## src/rtl/fb_capture_sequencer.sv

```systemverilog
// Frame buffer sequencer: captures one camera frame into the buffer, then maps
// the LCD raster onto buffer read addresses until a refresh re-arms capture.
module fb_capture_sequencer #(
  parameter int unsigned IMG_W          = 640,
  parameter int unsigned IMG_H          = 294,
  parameter int unsigned ADDR_W         = 18,
  parameter int unsigned REFRESH_CYCLES = 3000000,
  parameter int unsigned ROW_OFFSET     = 145,
  parameter int unsigned COL_OFFSET     = 380
) (
  input  logic              PixelClk,
  input  logic              temp_reset,
  input  logic              cam_vsync,
  input  logic              cam_hsync,
  input  logic              capture_req,
  input  logic [9:0]        disp_line,
  input  logic [10:0]       disp_pixel,
  output logic [ADDR_W-1:0] wr_addr,
  output logic              wr_en,
  output logic [ADDR_W-1:0] rd_addr,
  output logic              frame_valid,
  output logic              short_frame,
  output logic [1:0]        state_o
);

  localparam int unsigned FRAME_PIX = IMG_W * IMG_H;
  localparam int unsigned PTR_W     = ADDR_W + 1;

  typedef enum logic [1:0] {
    IDLE    = 2'd0,
    ARM     = 2'd1,
    CAPTURE = 2'd2,
    SHOW    = 2'd3
  } state_t;

  state_t             state_q, state_d;
  logic               vsync_q;
  logic [PTR_W-1:0]   wr_ptr_q, wr_ptr_d;
  logic [31:0]        refresh_q, refresh_d;
  logic [ADDR_W-1:0]  wr_addr_d, rd_addr_d;
  logic               wr_en_d, frame_valid_d, short_frame_d;
  logic               vsync_fall, vsync_rise, last_pix, frame_done;
  logic [31:0]        row_wrap, col_wrap;

  // Exact modulo by a constant: restoring subtract-compare over shifted divisors.
  function automatic logic [31:0] wrap_mod(input logic [31:0] v, input logic [31:0] m);
    logic [63:0] rem;
    logic [63:0] sub;
    rem = {32'd0, v};
    for (int k = 31; k >= 0; k--) begin
      sub = {32'd0, m} << k;
      if (rem >= sub) rem = rem - sub;
    end
    return rem[31:0];
  endfunction

  assign vsync_fall = vsync_q & ~cam_vsync;
  assign vsync_rise = ~vsync_q & cam_vsync;
  assign last_pix   = (wr_ptr_q == PTR_W'(FRAME_PIX - 1));
  assign frame_done = (wr_ptr_q == PTR_W'(FRAME_PIX));
  assign row_wrap   = wrap_mod({22'd0, disp_line} + ROW_OFFSET, IMG_H);
  assign col_wrap   = wrap_mod({21'd0, disp_pixel} + COL_OFFSET, IMG_W);
  assign state_o    = state_q;

  // Write port is a strobe with no backpressure: the buffer takes wr_addr on
  // every cycle wr_en is high; there is no ready and no retry.
  always_comb begin
    state_d       = state_q;
    wr_ptr_d      = wr_ptr_q;
    refresh_d     = refresh_q;
    wr_en_d       = 1'b0;
    wr_addr_d     = wr_addr;
    rd_addr_d     = rd_addr;
    frame_valid_d = frame_valid;
    short_frame_d = 1'b0;
    case (state_q)
      IDLE: state_d = ARM;
      ARM: begin
        if (vsync_fall) begin
          state_d   = CAPTURE;
          wr_ptr_d  = '0;
          wr_addr_d = '0;
        end
      end
      CAPTURE: begin
        // The final pixel (and the cycle after it) outranks an early vsync.
        if (frame_done) begin
          state_d       = SHOW;
          frame_valid_d = 1'b1;
          refresh_d     = '0;
        end else if (cam_hsync && (last_pix || !vsync_rise)) begin
          wr_en_d   = 1'b1;
          wr_addr_d = wr_ptr_q[ADDR_W-1:0];
          wr_ptr_d  = wr_ptr_q + 1'b1;
        end else if (vsync_rise) begin
          state_d       = ARM;
          wr_ptr_d      = '0;
          short_frame_d = 1'b1;
        end
      end
      SHOW: begin
        rd_addr_d = ADDR_W'(row_wrap * IMG_W + col_wrap);
        if (capture_req || (refresh_q == REFRESH_CYCLES - 1)) begin
          state_d       = ARM;
          frame_valid_d = 1'b0;
          refresh_d     = '0;
        end else begin
          refresh_d = refresh_q + 32'd1;
        end
      end
      default: state_d = IDLE;
    endcase
  end

  always_ff @(posedge PixelClk or posedge temp_reset) begin
    if (temp_reset) begin
      state_q     <= IDLE;
      vsync_q     <= 1'b1;
      wr_ptr_q    <= '0;
      refresh_q   <= '0;
      wr_en       <= 1'b0;
      wr_addr     <= '0;
      rd_addr     <= '0;
      frame_valid <= 1'b0;
      short_frame <= 1'b0;
    end else begin
      state_q     <= state_d;
      vsync_q     <= cam_vsync;
      wr_ptr_q    <= wr_ptr_d;
      refresh_q   <= refresh_d;
      wr_en       <= wr_en_d;
      wr_addr     <= wr_addr_d;
      rd_addr     <= rd_addr_d;
      frame_valid <= frame_valid_d;
      short_frame <= short_frame_d;
    end
  end

endmodule

```

## config.mk

```make
export PLATFORM = asap7
export DESIGN_NAME = fb_capture_sequencer
export DESIGN_NICKNAME = d
export VERILOG_FILES = /design/src/rtl/fb_capture_sequencer.sv
export SDC_FILE = /design/constraint.sdc
export NUM_CORES = 1
export LEC_CHECK = 0
export BUFFER_PORTS_ARGS = -buffer_cell BUFx2_ASAP7_75t_R
export CAP_MARGIN = 20
export CORE_ASPECT_RATIO = 1.75
export CORE_MARGIN = 1.2
export CORE_UTILIZATION = 60
export CORNER = WC
export DETAILED_ROUTE_END_ITERATION = 7
export PLACE_DENSITY = 0.79
export SYNTH_ARGS = -nofsm -noshare
export SYNTH_HDL_FRONTEND = slang
export SYNTH_SLANG_ARGS = --single-unit
export TNS_END_PERCENT = 100
```

## constraint.sdc

```tcl
# times in ps, capacitances in fF
create_clock -name PixelClk -period 1370 [get_ports PixelClk]
set_clock_uncertainty 15 [all_clocks]
set_input_delay 205.5 -clock PixelClk [delete_from_list [all_inputs] [get_ports PixelClk]]
set_output_delay 205.5 -clock PixelClk [all_outputs]
set_load 1 [all_outputs]
```

## asap7_excerpts/config.mk

```make
# Excerpt of asap7/config.mk
# The design's config.mk overrides what is set with ?=.
export DONT_USE_CELLS          = *x1p*_ASAP7* *xp*_ASAP7*
export DONT_USE_CELLS          += SDF* ICG*
export PLACE_DENSITY ?= 0.60
export MIN_ROUTING_LAYER       ?= M2
export MIN_CLK_ROUTING_LAYER   ?= M4
export MAX_ROUTING_LAYER       ?= M7
```

## asap7_excerpts/tech.lef

```lef
# Excerpt of asap7/lef/asap7_tech_1x_201209.lef
LAYER M2
  TYPE ROUTING ;
  DIRECTION HORIZONTAL ;
  WIDTH 0.018 ;
  PITCH 0.045 0.036 ;
END M2
LAYER M3
  TYPE ROUTING ;
  DIRECTION VERTICAL ;
  PITCH 0.036 ;
  WIDTH 0.018 ;
END M3
LAYER M4
  TYPE ROUTING ;
  DIRECTION HORIZONTAL ;
  PITCH 0.048 ;
  WIDTH 0.024 ;
END M4
LAYER M5
  TYPE ROUTING ;
  DIRECTION VERTICAL ;
  PITCH 0.048 ;
  WIDTH 0.024 ;
END M5
LAYER M6
  TYPE ROUTING ;
  DIRECTION HORIZONTAL ;
  PITCH 0.064 ;
  WIDTH 0.032 ;
END M6
LAYER M7
  TYPE ROUTING ;
  DIRECTION VERTICAL ;
  PITCH 0.064 ;
  WIDTH 0.032 ;
  TYPE ROUTING ;
  DIRECTION VERTICAL ;
END M7
# Excerpt of asap7/lef/asap7sc7p5t_28_R_1x_220121a.lef
SITE asap7sc7p5t
  CLASS CORE ;
  SIZE 0.054 BY 0.270 ;
END asap7sc7p5t
```

## asap7_excerpts/setRC.tcl

```tcl
# Excerpt of asap7/setRC.tcl
# Resistance in kohm and capacitance in fF, per um of wire. Final timing uses extracted values instead.
set_layer_rc -layer M2 -resistance 4.62311E-02 -capacitance 1.84542E-01
set_layer_rc -layer M3 -resistance 3.63251E-02 -capacitance 1.53955E-01
set_layer_rc -layer M4 -resistance 2.03083E-02 -capacitance 1.89434E-01
set_layer_rc -layer M5 -resistance 1.93005E-02 -capacitance 1.71593E-01
set_layer_rc -layer M6 -resistance 1.18619E-02 -capacitance 1.76146E-01
set_layer_rc -layer M7 -resistance 1.25311E-02 -capacitance 1.47030E-01
set_wire_rc -signal -resistance 3.23151E-02 -capacitance 1.73323E-01
set_wire_rc -clock -resistance 5.13971E-02 -capacitance 1.44549E-01
```

## asap7_excerpts/cells.lib

```liberty
/* Excerpt of the cell library that the flow read, with its values unchanged. It holds, for a
   selection of cell families, the type with the most total area after synthesis (run 1). Some cells
   of the worst setup path after layout (run 1) are included. Some of that path's arcs have their
   delay table, in full. Further tables are examples, with their first few index points only. All
   files have the units and conditions of the first. Other cells, attributes and tables are omitted.
   */
/* asap7/lib/NLDM/asap7sc7p5t_SEQ_RVT_SS_nldm_220123.lib */
library (asap7sc7p5t_SEQ_RVT_SS_nldm_220123) {
  delay_model : table_lookup;
  capacitive_load_unit (1,ff);
  leakage_power_unit : "1pW";
  time_unit : "1ps";
  voltage_unit : "1V";
  nom_temperature : 100;
  nom_voltage : 0.63;
  operating_conditions (PVT_0P63V_100C) {
    process : 1;
    temperature : 100;
    voltage : 0.63;
  }
  power_lut_template (passive_power_template_7x1) {
    variable_1 : input_transition_time;
  }
  cell (DFFASRHQNx1_ASAP7_75t_R) {
    area : 0.37908;
    leakage_power () {
      value : 4004.39;
    }
    pin (QN) {
      direction : output;
      function : "IQN";
    }
    pin (CLK) {
      direction : input;
      capacitance : 0.433982;
      rise_capacitance : 0.433982;
      fall_capacitance : 0.433396;
      internal_power () {
        when : "(!D * !RESETN * !SETN * !QN)";
        rise_power (passive_power_template_7x1) {
          index_1 ("5, 10");
          values ( \
            "0.212268, 0.210696" \
          );
        }
      }
    }
    pin (D) {
      direction : input;
      capacitance : 0.527811;
      rise_capacitance : 0.527811;
      fall_capacitance : 0.521693;
    }
    pin (RESETN) {
      direction : input;
      capacitance : 0.704025;
      rise_capacitance : 0.704025;
      fall_capacitance : 0.701066;
    }
    pin (SETN) {
      direction : input;
      capacitance : 1.02641;
      rise_capacitance : 1.02641;
      fall_capacitance : 1.0259;
    }
    ff (IQN,IQNN) {
      clear : "!SETN";
      clocked_on : "CLK";
      next_state : "!D";
      preset : "!RESETN";
    }
  }
}
/* asap7/lib/NLDM/asap7sc7p5t_SIMPLE_RVT_SS_nldm_211120.lib.gz */
library (asap7sc7p5t_SIMPLE_RVT_SS_nldm_211120) {
  lu_table_template (delay_template_7x7_x1) {
    variable_1 : input_net_transition;
    variable_2 : total_output_net_capacitance;
  }
  cell (AND3x1_ASAP7_75t_R) {
    area : 0.08748;
    leakage_power () {
      value : 1507.8;
    }
    pin (Y) {
      direction : output;
      function : "(A * B * C)";
      timing () {
        related_pin : "C";
        timing_sense : positive_unate;
        timing_type : combinational;
        cell_rise (delay_template_7x7_x1) {
          index_1 ("5, 10, 20, 40, 80, 160, 320");
          index_2 ("0.72, 1.44, 2.88, 5.76, 11.52, 23.04, 46.08");
          values ( \
            "34.1671, 40.0659, 50.325, 69.287, 106.292, 179.949, 327.05", \
            "35.3801, 41.2775, 51.5243, 70.4893, 107.495, 181.143, 328.236", \
            "37.4584, 43.3285, 53.571, 72.5493, 109.565, 183.218, 330.315", \
            "41.2338, 47.1267, 57.3482, 76.3289, 113.352, 187.009, 334.128", \
            "47.3412, 53.3992, 63.8947, 83.0765, 120.132, 193.68, 340.797", \
            "56.6691, 63.0106, 73.7099, 93.0475, 130.483, 204.179, 351.303", \
            "70.0145, 76.8904, 88.2058, 107.824, 145.312, 219.354, 366.719" \
          );
        }
      }
    }
    pin (A) {
      direction : input;
      capacitance : 0.548668;
      rise_capacitance : 0.547046;
      fall_capacitance : 0.548668;
    }
    pin (B) {
      direction : input;
      capacitance : 0.511133;
      rise_capacitance : 0.511133;
      fall_capacitance : 0.501984;
    }
    pin (C) {
      direction : input;
      capacitance : 0.510343;
      rise_capacitance : 0.510343;
      fall_capacitance : 0.499426;
    }
  }
  cell (NAND2x1_ASAP7_75t_R) {
    area : 0.08748;
    leakage_power () {
      value : 1019.9;
    }
    pin (Y) {
      direction : output;
      function : "(!A) + (!B)";
    }
    pin (A) {
      direction : input;
      capacitance : 0.924899;
      rise_capacitance : 0.924899;
      fall_capacitance : 0.89242;
    }
    pin (B) {
      direction : input;
      capacitance : 0.924444;
      rise_capacitance : 0.924352;
      fall_capacitance : 0.924444;
    }
  }
  cell (OR3x1_ASAP7_75t_R) {
    area : 0.08748;
    pin (Y) {
      direction : output;
      function : "(A) + (B) + (C)";
      timing () {
        related_pin : "B";
        timing_sense : positive_unate;
        timing_type : combinational;
        cell_fall (delay_template_7x7_x1) {
          index_1 ("5, 10, 20, 40, 80, 160, 320");
          index_2 ("0.72, 1.44, 2.88, 5.76, 11.52, 23.04, 46.08");
          values ( \
            "42.4077, 47.9222, 56.9502, 72.4398, 101.04, 156.972, 268.35", \
            "43.5176, 49.032, 58.0555, 73.559, 102.169, 158.074, 269.471", \
            "45.6194, 51.1394, 60.1678, 75.676, 104.29, 160.214, 271.598", \
            "49.9718, 55.5064, 64.4964, 80.0209, 108.62, 164.55, 275.939", \
            "57.4705, 63.2275, 72.5394, 88.192, 116.881, 172.776, 284.184", \
            "68.266, 74.3146, 83.9435, 100.062, 129.31, 185.488, 296.961", \
            "84.5039, 91.0734, 101.278, 117.925, 147.395, 203.894, 316.015" \
          );
        }
      }
    }
    pin (A) {
      direction : input;
      capacitance : 0.549179;
      rise_capacitance : 0.549179;
      fall_capacitance : 0.548439;
    }
    pin (B) {
      direction : input;
      capacitance : 0.510903;
      rise_capacitance : 0.504309;
      fall_capacitance : 0.510903;
    }
    pin (C) {
      direction : input;
      capacitance : 0.511424;
      rise_capacitance : 0.50249;
      fall_capacitance : 0.511424;
    }
  }
}
```

=== The excerpt's cells in the synthesized netlist (run 1) ===
{| class="wikitable"
|+ Cells by type
! library cell !! number !! total area (sq um)
|-
| DFFASRHQNx1 || 93 || 35.254
|-
| AND3x1 || 52 || 4.549
|-
| NAND2x1 || 48 || 4.199
|-
| OR3x1 || 41 || 3.587
|-
| types not in the excerpt (48) || 426 || 44.513
|-
| all cells || 660 || 92.102
|}

=== Worst setup path after layout (run 1), arc by arc ===
Extracted parasitics: loads include the wires, and delays are computed at the effective capacitance, not at the whole load.

* Kind: input to register
* Input arrival: 205.5 ps

{| class="wikitable"
|+ Arcs
! library cell !! pins !! edges !! input wire delay (ps) !! input transition (ps) !! fanout !! load capacitance (fF) !! arc delay (ps) !! arrival at the output (ps)
|-
| BUFx2 || A->Y || fall->fall || 0.0 || 0.1 || 11 || 8.95 || 45.8 || 251.4
|-
| AO21x1 || A1->Y || fall->fall || 0.7 || 54.6 || 8 || 7.27 || 77.0 || 329.1
|-
| AO21x1 || A1->Y || fall->fall || 1.4 || 83.9 || 9 || 7.12 || 83.5 || 414.0
|-
| OA211x2 || B->Y || fall->fall || 0.4 || 82.3 || 2 || 2.33 || 84.3 || 498.7
|-
| XOR2x2 || A->Y || fall->fall || 0.1 || 29.2 || 4 || 2.47 || 50.8 || 549.6
|-
| OA211x2 || C->Y || fall->fall || 0.1 || 24.1 || 1 || 0.58 || 58.0 || 607.8
|-
| OR3x1 || B->Y || fall->fall || 0.0 || 19.9 || 3 || 2.61 || 58.2 || 666.0
|-
| AND2x4 || B->Y || fall->fall || 0.6 || 38.5 || 3 || 4.30 || 41.1 || 707.7
|-
| XNOR2x1 || B->Y || fall->fall || 0.3 || 19.2 || 4 || 3.11 || 42.3 || 750.2
|-
| OR2x2 || A->Y || fall->fall || 0.1 || 40.0 || 1 || 1.50 || 44.5 || 794.7
|-
| FAx1 || CI->CON || fall->rise || 0.1 || 17.9 || 3 || 2.08 || 49.2 || 844.0
|-
| XNOR2x2 || A->Y || rise->fall || 0.1 || 88.9 || 1 || 0.89 || 70.2 || 914.3
|-
| XNOR2x2 || B->Y || fall->rise || 0.1 || 16.5 || 2 || 1.52 || 46.0 || 960.4
|-
| AND4x2 || B->Y || rise->rise || 0.2 || 20.0 || 3 || 3.12 || 61.8 || 1022.3
|-
| AND3x4 || C->Y || rise->rise || 0.4 || 40.8 || 5 || 4.53 || 52.1 || 1074.9
|-
| AND3x1 || C->Y || rise->rise || 0.4 || 28.8 || 1 || 0.53 || 37.5 || 1112.8
|-
| OA22x2 || B1->Y || rise->rise || 0.0 || 17.4 || 1 || 0.68 || 32.3 || 1145.2
|}

* Arrival time: 1145.3 ps
* Required time: 1421.4 ps
* Slack: 276.2 ps

==> results of run 1 <==
-- flip-flops by register name, indices dropped and copies added (netlist names), 2 cells and up --
| signal | flops |
|---|---|
| wr_ptr_q | 19 |
| state_o | 2 |
| rd_addr | 18 |
| refresh_q | 32 |
| wr_addr | 18 |
-- area by class of cell --
cell class,count,area [sq um]
sequential,93,35.3
timing repair buffer,70,5.10
inverter,73,3.24
tap,120,3.50
clock inverter,7,1.02
tie,93,4.07
clock buffer,9,0.919
multi-input combinational,464,51.1
fill,823,46.3
-- cell usage after synthesis, types with 14 or more instances --
cell,n
OAI22x1,19
AND2x2,39
AO21x1,35
BUFx2,19
OR4x1,14
AND3x1,52
XNOR2x2,25
NAND2x1,48
OR2x2,23
OA21x2,17
OAI21x1,17
INVx1,73
NOR2x1,14
OR3x1,41
XOR2x2,15
DFFASRHQNx1,93
-- final timing paths --
path	startpoint	endpoint	slack (ps)
setup / recovery	disp_line[0]	rd_addr[17]	276
hold / removal	wr_addr[11]	wr_addr[11]	68
setup reg to reg	wr_ptr_q[0]	refresh_q[31]	444
hold reg to reg	wr_addr[11]	wr_addr[11]	68
max in group asynchronous	temp_reset	vsync_q	931
min in group asynchronous	temp_reset	wr_addr[17]	129
-- through the flow --
step / instances / total power (uW) / util [%] / setup slack (ps)
6_report: 929 / 174 / 69.2 / 276
5_1_grt: 929 / 181 / 69.2 / 262
4_1_cts: 929 / 174 / 69.2 / 283
3_5_place_dp: 913 / 139 / 68.0 / 179
3_3_place_gp: 913 / 137 / 68.0 / 195
2_1_floorplan: 752 / 125 / - / 280
-- layout by cell type, fill, tap and decap left out, types with 3 or more instances in the layout --
master and count:
AO32x1 6, TIEHIx1 93, OR3x1 41, AOI211x1 4
OR4x1 14, AO22x1 3, AO211x2 5, XNOR2x2 25
NAND2x1 48, DFFASRHQNx1 93, AND5x1 8, BUFx4 9
OA211x2 11, AND2x2 39, NOR2x1 14, XNOR2x1 3
XOR2x2 15, BUFx2 70, OAI22x1 19, FAx1 3
AND4x1 13, AOI21x1 13, INVx4 3, INVx1 72
AND3x1 52, OR2x2 23, OA21x2 17, AOI22x1 3
AO21x1 35, OAI21x1 17, AO221x1 4
-- power breakdown --
part	switching, uW	leakage (uW)	internal [uW]	total, uW
registers	4.28	0.182	49.6	54.1
logic	40.5	0.795	41.6	83.0
clock network	24.0	0.0292	12.4	36.5
-- layer usage --
layer	vias up	part of all wire [%]	GRT usage [%]	wire, microns
M6	0	0	0	0
M5	0	2.9	2.42	51
M2	3569	30	18.1	525
M1	2480	-	-	-
M4	56	5.7	1.86	99
M7	-	0	0	0
M3	284	61	23.9	1050
-- kinds of logic after synthesis --
group / count (synthesis) / share of synthesized area, %
flops: 93 / 38.3
simple gates: 267 / 27.1
compound gates: 148 / 19.7
buf+inv: 102 / 6.21
fa+ha+maj: 5 / 0.950
xor+xnor: 44 / 7.73
other cells: 1 / 0.0475
==> flow_summary.json, run 1 <==
{
  "status": "completed",
  "viasPerCell": 6.88,
  "critPathSlowestCell": "OA211x2",
  "htree_levels": 3,
  "vias": 6389,
  "drive_gt1_share_pct": 30.0,
  "setup.worst_path.start_class": "primary input",
  "final.setup.tns_ps": 0,
  "grt_pass1_wl_mm": 2.85,
  "die_w_microns": 11.8,
  "ys_seq_area_share_pct": 38.3,
  "antenna_cells": 0,
  "drtIter0Drc": 212,
  "max_freq_mhz": 914,
  "coreArea_sq_um": 150,
  "crit_fanout": 11,
  "wl_per_cell_microns": 1.86,
  "hold_path.class": "reg -> reg",
  "crit_chain": "BUFx2, AO21x1, AO21x1, OA211x2, XOR2x2, OA211x2, OR3x1, AND2x4, XNOR2x1, OR2x2, FAx1, XNOR2x2, XNOR2x2, AND4x2, AND3x4, AND3x1, OA22x2",
  "rr_worst_depth": 12,
  "io_pins": 67,
  "synthToLayoutAreaGrowth_pct": 13.1,
  "irDropWorstVdd_uv": 675,
  "slew_viol_final": 0,
  "holdWs_ps": 68.5,
  "cts-root-buf": "BUFx4",
  "p_per_area_nw_per_um2": 1670,
  "min_period_ps": 1094,
  "postCtsSetupRepairBufs": 0,
  "start_util_pct": 61.2,
  "worst_pin_slew_ps": 228,
  "io_buffers": 66,
  "dp_hpwl_mm": 1.37,
  "hold_violations": 0,
  "overflow": 0,
  "drt_wl_total_mm": 1.73,
  "synth_area_leader_cell": "DFFASRHQNx1",
  "track_usage_pct": 9.66,
  "slew_headroom_pct": 28.7,
  "drtAntennaViolNets": 0,
  "cp_slowest_stage_delay_ps": 84,
  "cts_sinks": 93,
  "postCtsHoldBufs": 0,
  "hold_depth": 1,
  "gp_congestion": 0.592,
  "cts_buffers": 9,
  "stdcell_area_sq_um": 104,
  "drt_pass1_iterations": 4,
  "crit_family": "compound AO/OA/AOI/OAI gates",
  "endpoint_kind": "register",
  "cp_num_buf_inv": 1,
  "cts-resized-gates": 0,
  "syn-cell-area_sq_um": 92.1,
  "leakage_uw": 1.01,
  "synth-async-reset-ratio_pct": 100,
  "avgSynthCellArea_sq_um": 0.140,
  "die-area_sq_um": 221,
  "grt_pass1_vias": 6226,
  "syn_inst": 660,
  "path_depth": 17,
  "ys_seq_elements": 93,
  "synth_cell_type_count": 52,
  "finalSetupViolCount": 0,
  "cts_tree": "built",
  "die_height_microns": 18.8,
  "clk_latency_ps": 98,
  "maxCapViolations": 0,
  "synth_ff_type": "DFFASRHQNx1",
  "crit_type": "in -> reg",
  "drc": 0,
  "fp-row-count": 60,
  "synth.area.top_cells": "DFFASRHQNx1 (38%), AND3x1 (4.9%), NAND2x1 (4.6%)",
  "fin_nets": 833,
  "yosysWarningCount": 1,
  "post-route-period-util_pct": 79.8,
  "grt_max_degree": 61,
  "clk_pin_slew_ps": 47,
  "placed_area_sq_um": 102,
  "synth_top_cell_area_share_pct": 38.3,
  "worstPathArrival_ps": 1145,
  "grt_setup_unrepaired": "no",
  "clk_path_buf_depth": 2,
  "required_ps": 1421
}
(Power assumes the default switching activity.)
==> inputs of run 2 (changes only) <==
--- a/config.mk
+++ b/config.mk
@@ -5,14 +5,15 @@
 export SDC_FILE = /design/constraint.sdc
 export NUM_CORES = 1
 export LEC_CHECK = 0
+export ABC_AREA = 1
 export BUFFER_PORTS_ARGS = -buffer_cell BUFx2_ASAP7_75t_R
 export CAP_MARGIN = 20
 export CORE_ASPECT_RATIO = 1.75
 export CORE_MARGIN = 1.2
-export CORE_UTILIZATION = 60
+export CORE_UTILIZATION = 61
 export CORNER = WC
 export DETAILED_ROUTE_END_ITERATION = 7
-export PLACE_DENSITY = 0.79
+export PLACE_DENSITY = 0.8
 export SYNTH_ARGS = -nofsm -noshare
 export SYNTH_HDL_FRONTEND = slang
 export SYNTH_SLANG_ARGS = --single-unit
==> constraint.sdc (replaced) <==
# times in ps, capacitances in fF
create_clock -name PixelClk -period 1030 [get_ports PixelClk]
set_clock_uncertainty 15 [all_clocks]
set_input_delay 154.5 -clock PixelClk [delete_from_list [all_inputs] [get_ports PixelClk]]
set_output_delay 154.5 -clock PixelClk [all_outputs]
set_load 1 [all_outputs]
==> run 2 against run 1 <==
Die area is 5.5% higher. Power up 110%. Hold slack lost 22 ps. Routed wire length shrank 0.58%. Cell count up 26%. Synthesized cell count up 24%. Global-route usage decreased by 0.37 points. Critical path depth grew 10. Largest cell class unchanged. Largest power group unchanged.
==> flow_summary.json, run 2 <==
{
  "fin_nets": 1069,
  "min-delay-start": "cam_vsync",
  "cts_buffers": 9,
  "slew_viol_final": 0,
  "drt-m2-wl_microns": 506,
  "wl_per_cell_microns": 1.47,
  "max_freq_mhz": 1010,
  "irDropWorstVdd_uv": 1570,
  "drive_gt1_share_pct": 28.2,
  "leakage_uw": 1.16,
  "die-area_sq_um": 233,
  "antenna_cells": 0,
  "dp_cells": 1152,
  "finalSetupViolCount": 0,
  "min_period_ps": 987,
  "p_per_area_nw_per_um2": 3050,
  "r2r-start": "wr_ptr_q[0]",
  "n_fill_cell": 910,
  "total_power_uw": 361,
  "avgSynthCellArea_sq_um": 0.122,
  "seq_area_sq_um": 35.3,
  "clk_latency_ps": 97,
  "wl_m4_microns": 89,
  "post-route-period-util_pct": 95.8,
  "yosysWarningCount": 1,
  "syn_inst": 816,
  "ff2ff_setup_slack_ps": 150,
  "pre_cts_slack_ps": -67.9,
  "synth_ff_type": "DFFASRHQNx1",
  "hold_depth": 1,
  "fp-row-count": 62,
  "drc": 0,
  "rr_worst_depth": 14,
  "final_cell_mix": "INVx1 (160), BUFx2 (146), DFFASRHQNx1 (93), TIEHIx1 (93), NAND2x1 (86)",
  "io_pins": 67,
  "clk_path_buf_depth": 2,
  "hold_path.class": "in -> reg",
  "stdcell_area_sq_um": 118,
  "route.m3.wl_mm": 1.07,
  "die_height_microns": 19.3,
  "synth_area_leader_cell": "DFFASRHQNx1",
  "multi_input_area_sq_um": 54.0,
  "rr_endpoint": "wr_ptr_q[15]",
  "final_cells": 1169,
  "htree_levels": 3,
  "setup_ws_ps": 43.3,
  "setup.worst_path.start_class": "primary input",
  "endpoint_kind": "register",
  "syn-cell-area_sq_um": 99.8,
  "largestRegisters": "refresh_q x32, wr_ptr_q x19",
  "synthTopCellsByCount": "INVx1 (161), DFFASRHQNx1 (93), NAND2x1 (87), NOR2x1 (79), AO21x1 (59)",
  "worst_pin_slew_ps": 229,
  "start_util_pct": 62.1,
  "yosysMostFrequentCell": "INVx1",
  "grt_max_degree": 54,
  "synth_cell_type_count": 36,
  "synth_top_cell_area_share_pct": 35.3,
  "status": "completed",
  "drt_pass1_iterations": 4,
  "hold_path_end": "vsync_q",
  "clk_pin_slew_ps": 40,
  "slew_headroom_pct": 28.5,
  "crit_fanout": 7,
  "vias": 7204,
  "largest_register_ffs": 32,
  "coreArea_sq_um": 161,
  "maxCapViolations": 0,
  "viasPerCell": 6.16,
  "worstPathArrival_ps": 1036,
  "cts_sinks": 93,
  "synth.area.top_cells": "DFFASRHQNx1 (35%), NAND2x1 (7.6%), INVx1 (7.1%)",
  "synth-async-reset-ratio_pct": 100,
  "top_register": "refresh_q",
  "grt_setup_unrepaired": "no",
  "gp_congestion": 0.574,
  "crit_start": "disp_line[2]",
  "dp_hpwl_mm": 1.45,
  "placed_area_sq_um": 117,
  "grt_pass1_wl_mm": 2.92,
  "hold_violations": 0,
  "cts_tree": "built",
  "cts-root-buf": "BUFx4",
  "ys_seq_area_share_pct": 35.3,
  "grt_pass1_vias": 7047,
  "die_w_microns": 12.1,
  "synthToLayoutAreaGrowth_pct": 18.5,
  "drt_wl_total_mm": 1.72,
  "required_ps": 1079,
  "final_common_cell": "INVx1",
  "track_usage_pct": 9.29,
  "ys_seq_elements": 93,
  "overflow": 0,
  "io_buffers": 66,
  "drtIter0Drc": 80,
  "cts-resized-gates": 0,
  "crit_type": "in -> reg",
  "drtAntennaViolNets": 0
}
run 2: cell count changes in the layout (fill, tap and decap cells not counted), moves of 20 or more:
| cell | change |
|---|---|
| AO21x1 | +24 |
| AOI21x1 | +24 |
| BUFx2 | +76 |
| INVx1 | +88 |
| NAND2x1 | +38 |
| NOR2x1 | +65 |
| OR2x2 | -20 |
| OR3x1 | -35 |
run 2: how the worst max path moves through the flow:
stage / slack (ps) / depth (start not counted) / to
after floorplan: -59 / 24 / rd_addr[16]
after global placement: -52 / 26 / rd_addr[15]
after detailed placement: -68 / 27 / rd_addr[15]
after CTS: 35 / 27 / rd_addr[15]
after global routing: 6 / 27 / rd_addr[16]
final: 43 / 27 / rd_addr[16]
run 2: metal layers:
| layer | part of all wire [%] | track usage (%) |
|---|---|---|
| M3 | 62 | 24.2 |
| M2 | 29 | 15.9 |
| M6 | 0 | 0 |
| M4 | 5.2 | 1.53 |
| M5 | 2.9 | 2.49 |
| M7 | 0 | 0 |
run 2: what timing repair did:
item                       4_1_cts  5_1_grt
hold buffers                     0        0
setup endpoints to repair        0        2
setup buffers                    0        1
run 2: cell type report:
| cell class | count | area share, % |
|---|---|---|
| flip-flops and latches | 93 | 29.8 |
| multi-input cells | 516 | 45.7 |
| tie cells | 93 | 3.44 |
| clock inverters | 6 | 0.481 |
| well taps | 124 | 3.06 |
| clock buffers | 10 | 0.924 |
| inverters | 164 | 6.14 |
| repair buffers | 163 | 10.5 |
run 2: cell families after synthesis:
logic type	synth area share, %
XOR/XNOR	6.60
buffers and inverters	10.6
AND/OR/NAND/NOR	28.4
flip-flops	35.3
adder cells (fa/ha/maj)	0.613
AO/OA/AOI/OAI	18.4
other	0.0438
run 2: metrics by stage:
step                TNS, ps  utilization [%]  hold WS (ps)
floorplan              -242                -          64.7
global placement       -228             72.4          69.5
detailed placement     -326             72.4          71.3
CTS                       0             73.5          43.1
global route              0             73.5          37.9
finish                    0             73.5          46.0
run 2: power breakdown:
part	leakage (uW)	total (uW)	switching (uW)	internal, uW
clock network	0.0277	47.0	29.4	17.6
logic	0.950	234	128	105
registers	0.179	79.7	8.06	71.4
total	1.16	361	166	194
run 2: critical path, stage by stage:
cell and delay (ps):
BUFx2 26, NAND2x1 40, INVx1 25, AOI21x1 32
NOR2x1 32, NAND2x1 30, OAI21x1 28, NAND2x2 23
AOI21x1 29, BUFx3 43, NAND2x1 20, NAND2x1 20
NOR2x1 25, AOI21x1 22, OAI21x1 61, BUFx2 55
NAND2x1 16, NAND2x1 49, NAND2x1 44, AOI21x1 36
NOR2x1 28, AOI21x1 35, XNOR2x2 70, NOR2x2 25
NAND2x2 18, AND2x4 30, OAI21x1 16
==> inputs of run 3 (changes only) <==
==> config.mk (replaced) <==
export PLATFORM = asap7
export DESIGN_NAME = fb_capture_sequencer
export DESIGN_NICKNAME = d
export VERILOG_FILES = /design/src/rtl/fb_capture_sequencer.sv
export SDC_FILE = /design/constraint.sdc
export NUM_CORES = 1
export LEC_CHECK = 0
export BUFFER_PORTS_ARGS = -buffer_cell BUFx4_ASAP7_75t_R
export CAP_MARGIN = 20
export CORE_ASPECT_RATIO = 1.75
export CORE_MARGIN = 1.2
export CORE_UTILIZATION = 30
export CORNER = WC
export DETAILED_ROUTE_END_ITERATION = 7
export PLACE_DENSITY = 0.45
export SYNTH_ARGS = -nofsm -noshare
export SYNTH_HDL_FRONTEND = slang
export SYNTH_SLANG_ARGS = --single-unit
export TNS_END_PERCENT = 100
==> run 3 against run 2 <==
Via count fell by 9.4%. Non-clock buffer count shrank 62. Power fell by 30%. Sequential share of layout area up 2.2 points. Cell area down 6.8%. Routed wire length up 15%. Sequential power shrank 9.7%. Critical path depth down 9. Hold slack improved by 22 ps. Maximum frequency rose by 3.1%. Die area grew 72%. Register-to-register slack worse by 27 ps. Critical endpoint is now rd_addr[17].
==> flow_summary.json, run 3 (synthesis gave the netlist of run 1 again) <==
{
  "status": "completed",
  "io_buffers": 66,
  "gp_congestion": 0.526,
  "setup.worst_path.start_class": "primary input",
  "maxCapViolations": 0,
  "setup_ws_ps": 73.1,
  "die_w_microns": 15.6,
  "swShare_pct": 35.5,
  "crit_fanout": 7,
  "rr_worst_depth": 12,
  "p_int_uw": 161,
  "start_util_pct": 30.5,
  "finalSetupViolCount": 0,
  "clk_latency_ps": 80,
  "coreArea_sq_um": 302,
  "postCtsHoldBufs": 0,
  "vias": 6527,
  "track_usage_pct": 6.16,
  "rr_endpoint": "refresh_q[31]",
  "final.setup.tns_ps": 0,
  "cts_buffers": 9,
  "final_cell_mix": "DFFASRHQNx1 (93), TIEHIx1 (93), INVx1 (72)",
  "cts_tree": "built",
  "grt_pass1_vias": 6292,
  "hold_depth": 1,
  "grt_setup_unrepaired": "no",
  "stdcell_area_sq_um": 110,
  "cts_sinks": 93,
  "p_per_area_nw_per_um2": 2280,
  "clk_pin_slew_ps": 25,
  "ff2ff_setup_slack_ps": 123,
  "drtIter0Drc": 101,
  "die_height_microns": 25.6,
  "largestRegisters": "refresh_q x32, wr_ptr_q x19",
  "worst_pin_slew_ps": 261,
  "required_ps": 1064,
  "largest_register_ffs": 32,
  "top_register": "refresh_q",
  "drtAntennaViolNets": 0,
  "worstPathArrival_ps": 991,
  "slew_viol_final": 0,
  "pre_cts_slack_ps": -11.1,
  "drt_wl_total_mm": 1.98,
  "holdWs_ps": 68.5,
  "min-delay-start": "rd_addr[14]",
  "die-area_sq_um": 400,
  "fin_nets": 864,
  "min_period_ps": 957,
  "drive_gt1_share_pct": 32.5,
  "leakage_uw": 1.13,
  "irDropWorstVdd_uv": 725,
  "endpoint_kind": "register",
  "drt_pass1_iterations": 3,
  "placed_area_sq_um": 108,
  "overflow": 0,
  "dp_hpwl_mm": 1.57,
  "total_power_uw": 252,
  "antenna_cells": 0,
  "p_sw_uw": 89.3,
  "drc": 0,
  "hold_violations": 0,
  "cts-resized-gates": 0,
  "fp-row-count": 85,
  "crit_type": "in -> reg",
  "postCtsSetupRepairBufs": 0,
  "wl_per_cell_microns": 1.96,
  "comb_power_share_pct": 47.7,
  "io_pins": 67,
  "hold_path_end": "rd_addr[14]",
  "hold_path.class": "reg -> reg",
  "synthToLayoutAreaGrowth_pct": 19.7,
  "clk_path_buf_depth": 2,
  "cts-root-buf": "BUFx8",
  "slew_headroom_pct": 18.4,
  "grt_pass1_wl_mm": 3.16,
  "max_freq_mhz": 1050,
  "viasPerCell": 6.47,
  "post-route-period-util_pct": 92.9,
  "grt_max_degree": 58,
  "htree_levels": 3,
  "p_seq_share_pct": 28.6,
  "p_clk_share_pct": 23.6,
  "r2r-start": "wr_ptr_q[14]"
}
==> run 3: changes by cell type in the layout (fill, tap and decap cells not counted), moves of 24 or more <==
cell,delta
AO21x1,-24
AOI21x1,-24
BUFx2,-112
INVx1,-88
NOR2x1,-65
NAND2x1,-38
OR3x1,+35
BUFx4,+57
==> run 3: metrics by stage <==
stage,cells,util (%)
global route,1009,36.5
finish,1009,36.5
CTS,1009,36.5
floorplan,752,-
global placement,994,35.7
detailed placement,994,35.7
==> run 3: worst max-delay path, cell delays in order <==
cell	delay [ps]
BUFx4	29
AND3x2	57
AO21x1	63
BUFx2	53
AOI21x1	24
NOR3x1	30
OR3x1	70
AO21x1	64
NAND2x2	26
XNOR2x1	36
OR2x2	40
FAx1	50
XNOR2x2	70
XNOR2x2	44
AND4x2	54
AND3x4	50
AND3x1	38
OA22x2	32
==> run 3: metal layers <==
metal	vias up	track usage, %	wire [microns]	share of wire (%)
M5	0	1.70	41	2.1
M4	35	1.64	102	5.2
M7	-	0	0	0
M3	199	14.8	1160	59
M1	2542	-	-	-
M2	3751	11.3	671	34
M6	0	0	0	0
==> run 3: worst max path at each step <==
stage / cells after the start / start / to
floorplan: 19 / disp_line[1] / rd_addr[17]
global placement: 18 / disp_line[1] / rd_addr[17]
detailed placement: 18 / disp_line[1] / rd_addr[17]
CTS: 18 / disp_line[1] / rd_addr[17]
global route: 19 / disp_line[5] / rd_addr[14]
finish: 18 / disp_line[5] / rd_addr[17]
==> run 3: power groups by stage <==
stage               clock network, uW  registers, uW  logic, uW
finish                           59.4           72.0        120
global route                     63.7           72.7        127
CTS                              61.1           72.1        122
detailed placement                  0           73.5        121
global placement                    0           73.4        121
floorplan                           0           71.9       94.7
==> run 3: final cells by class <==
cell class	instances	area, sq um
flip-flops and latches	93	35.3
well taps	170	4.96
clock buffers	12	2.03
fillers	1549	192
inverters	73	3.24
repair buffers	101	9.37
tie cells	93	4.07
clock inverters	3	0.233
multi-input cells	464	51.1
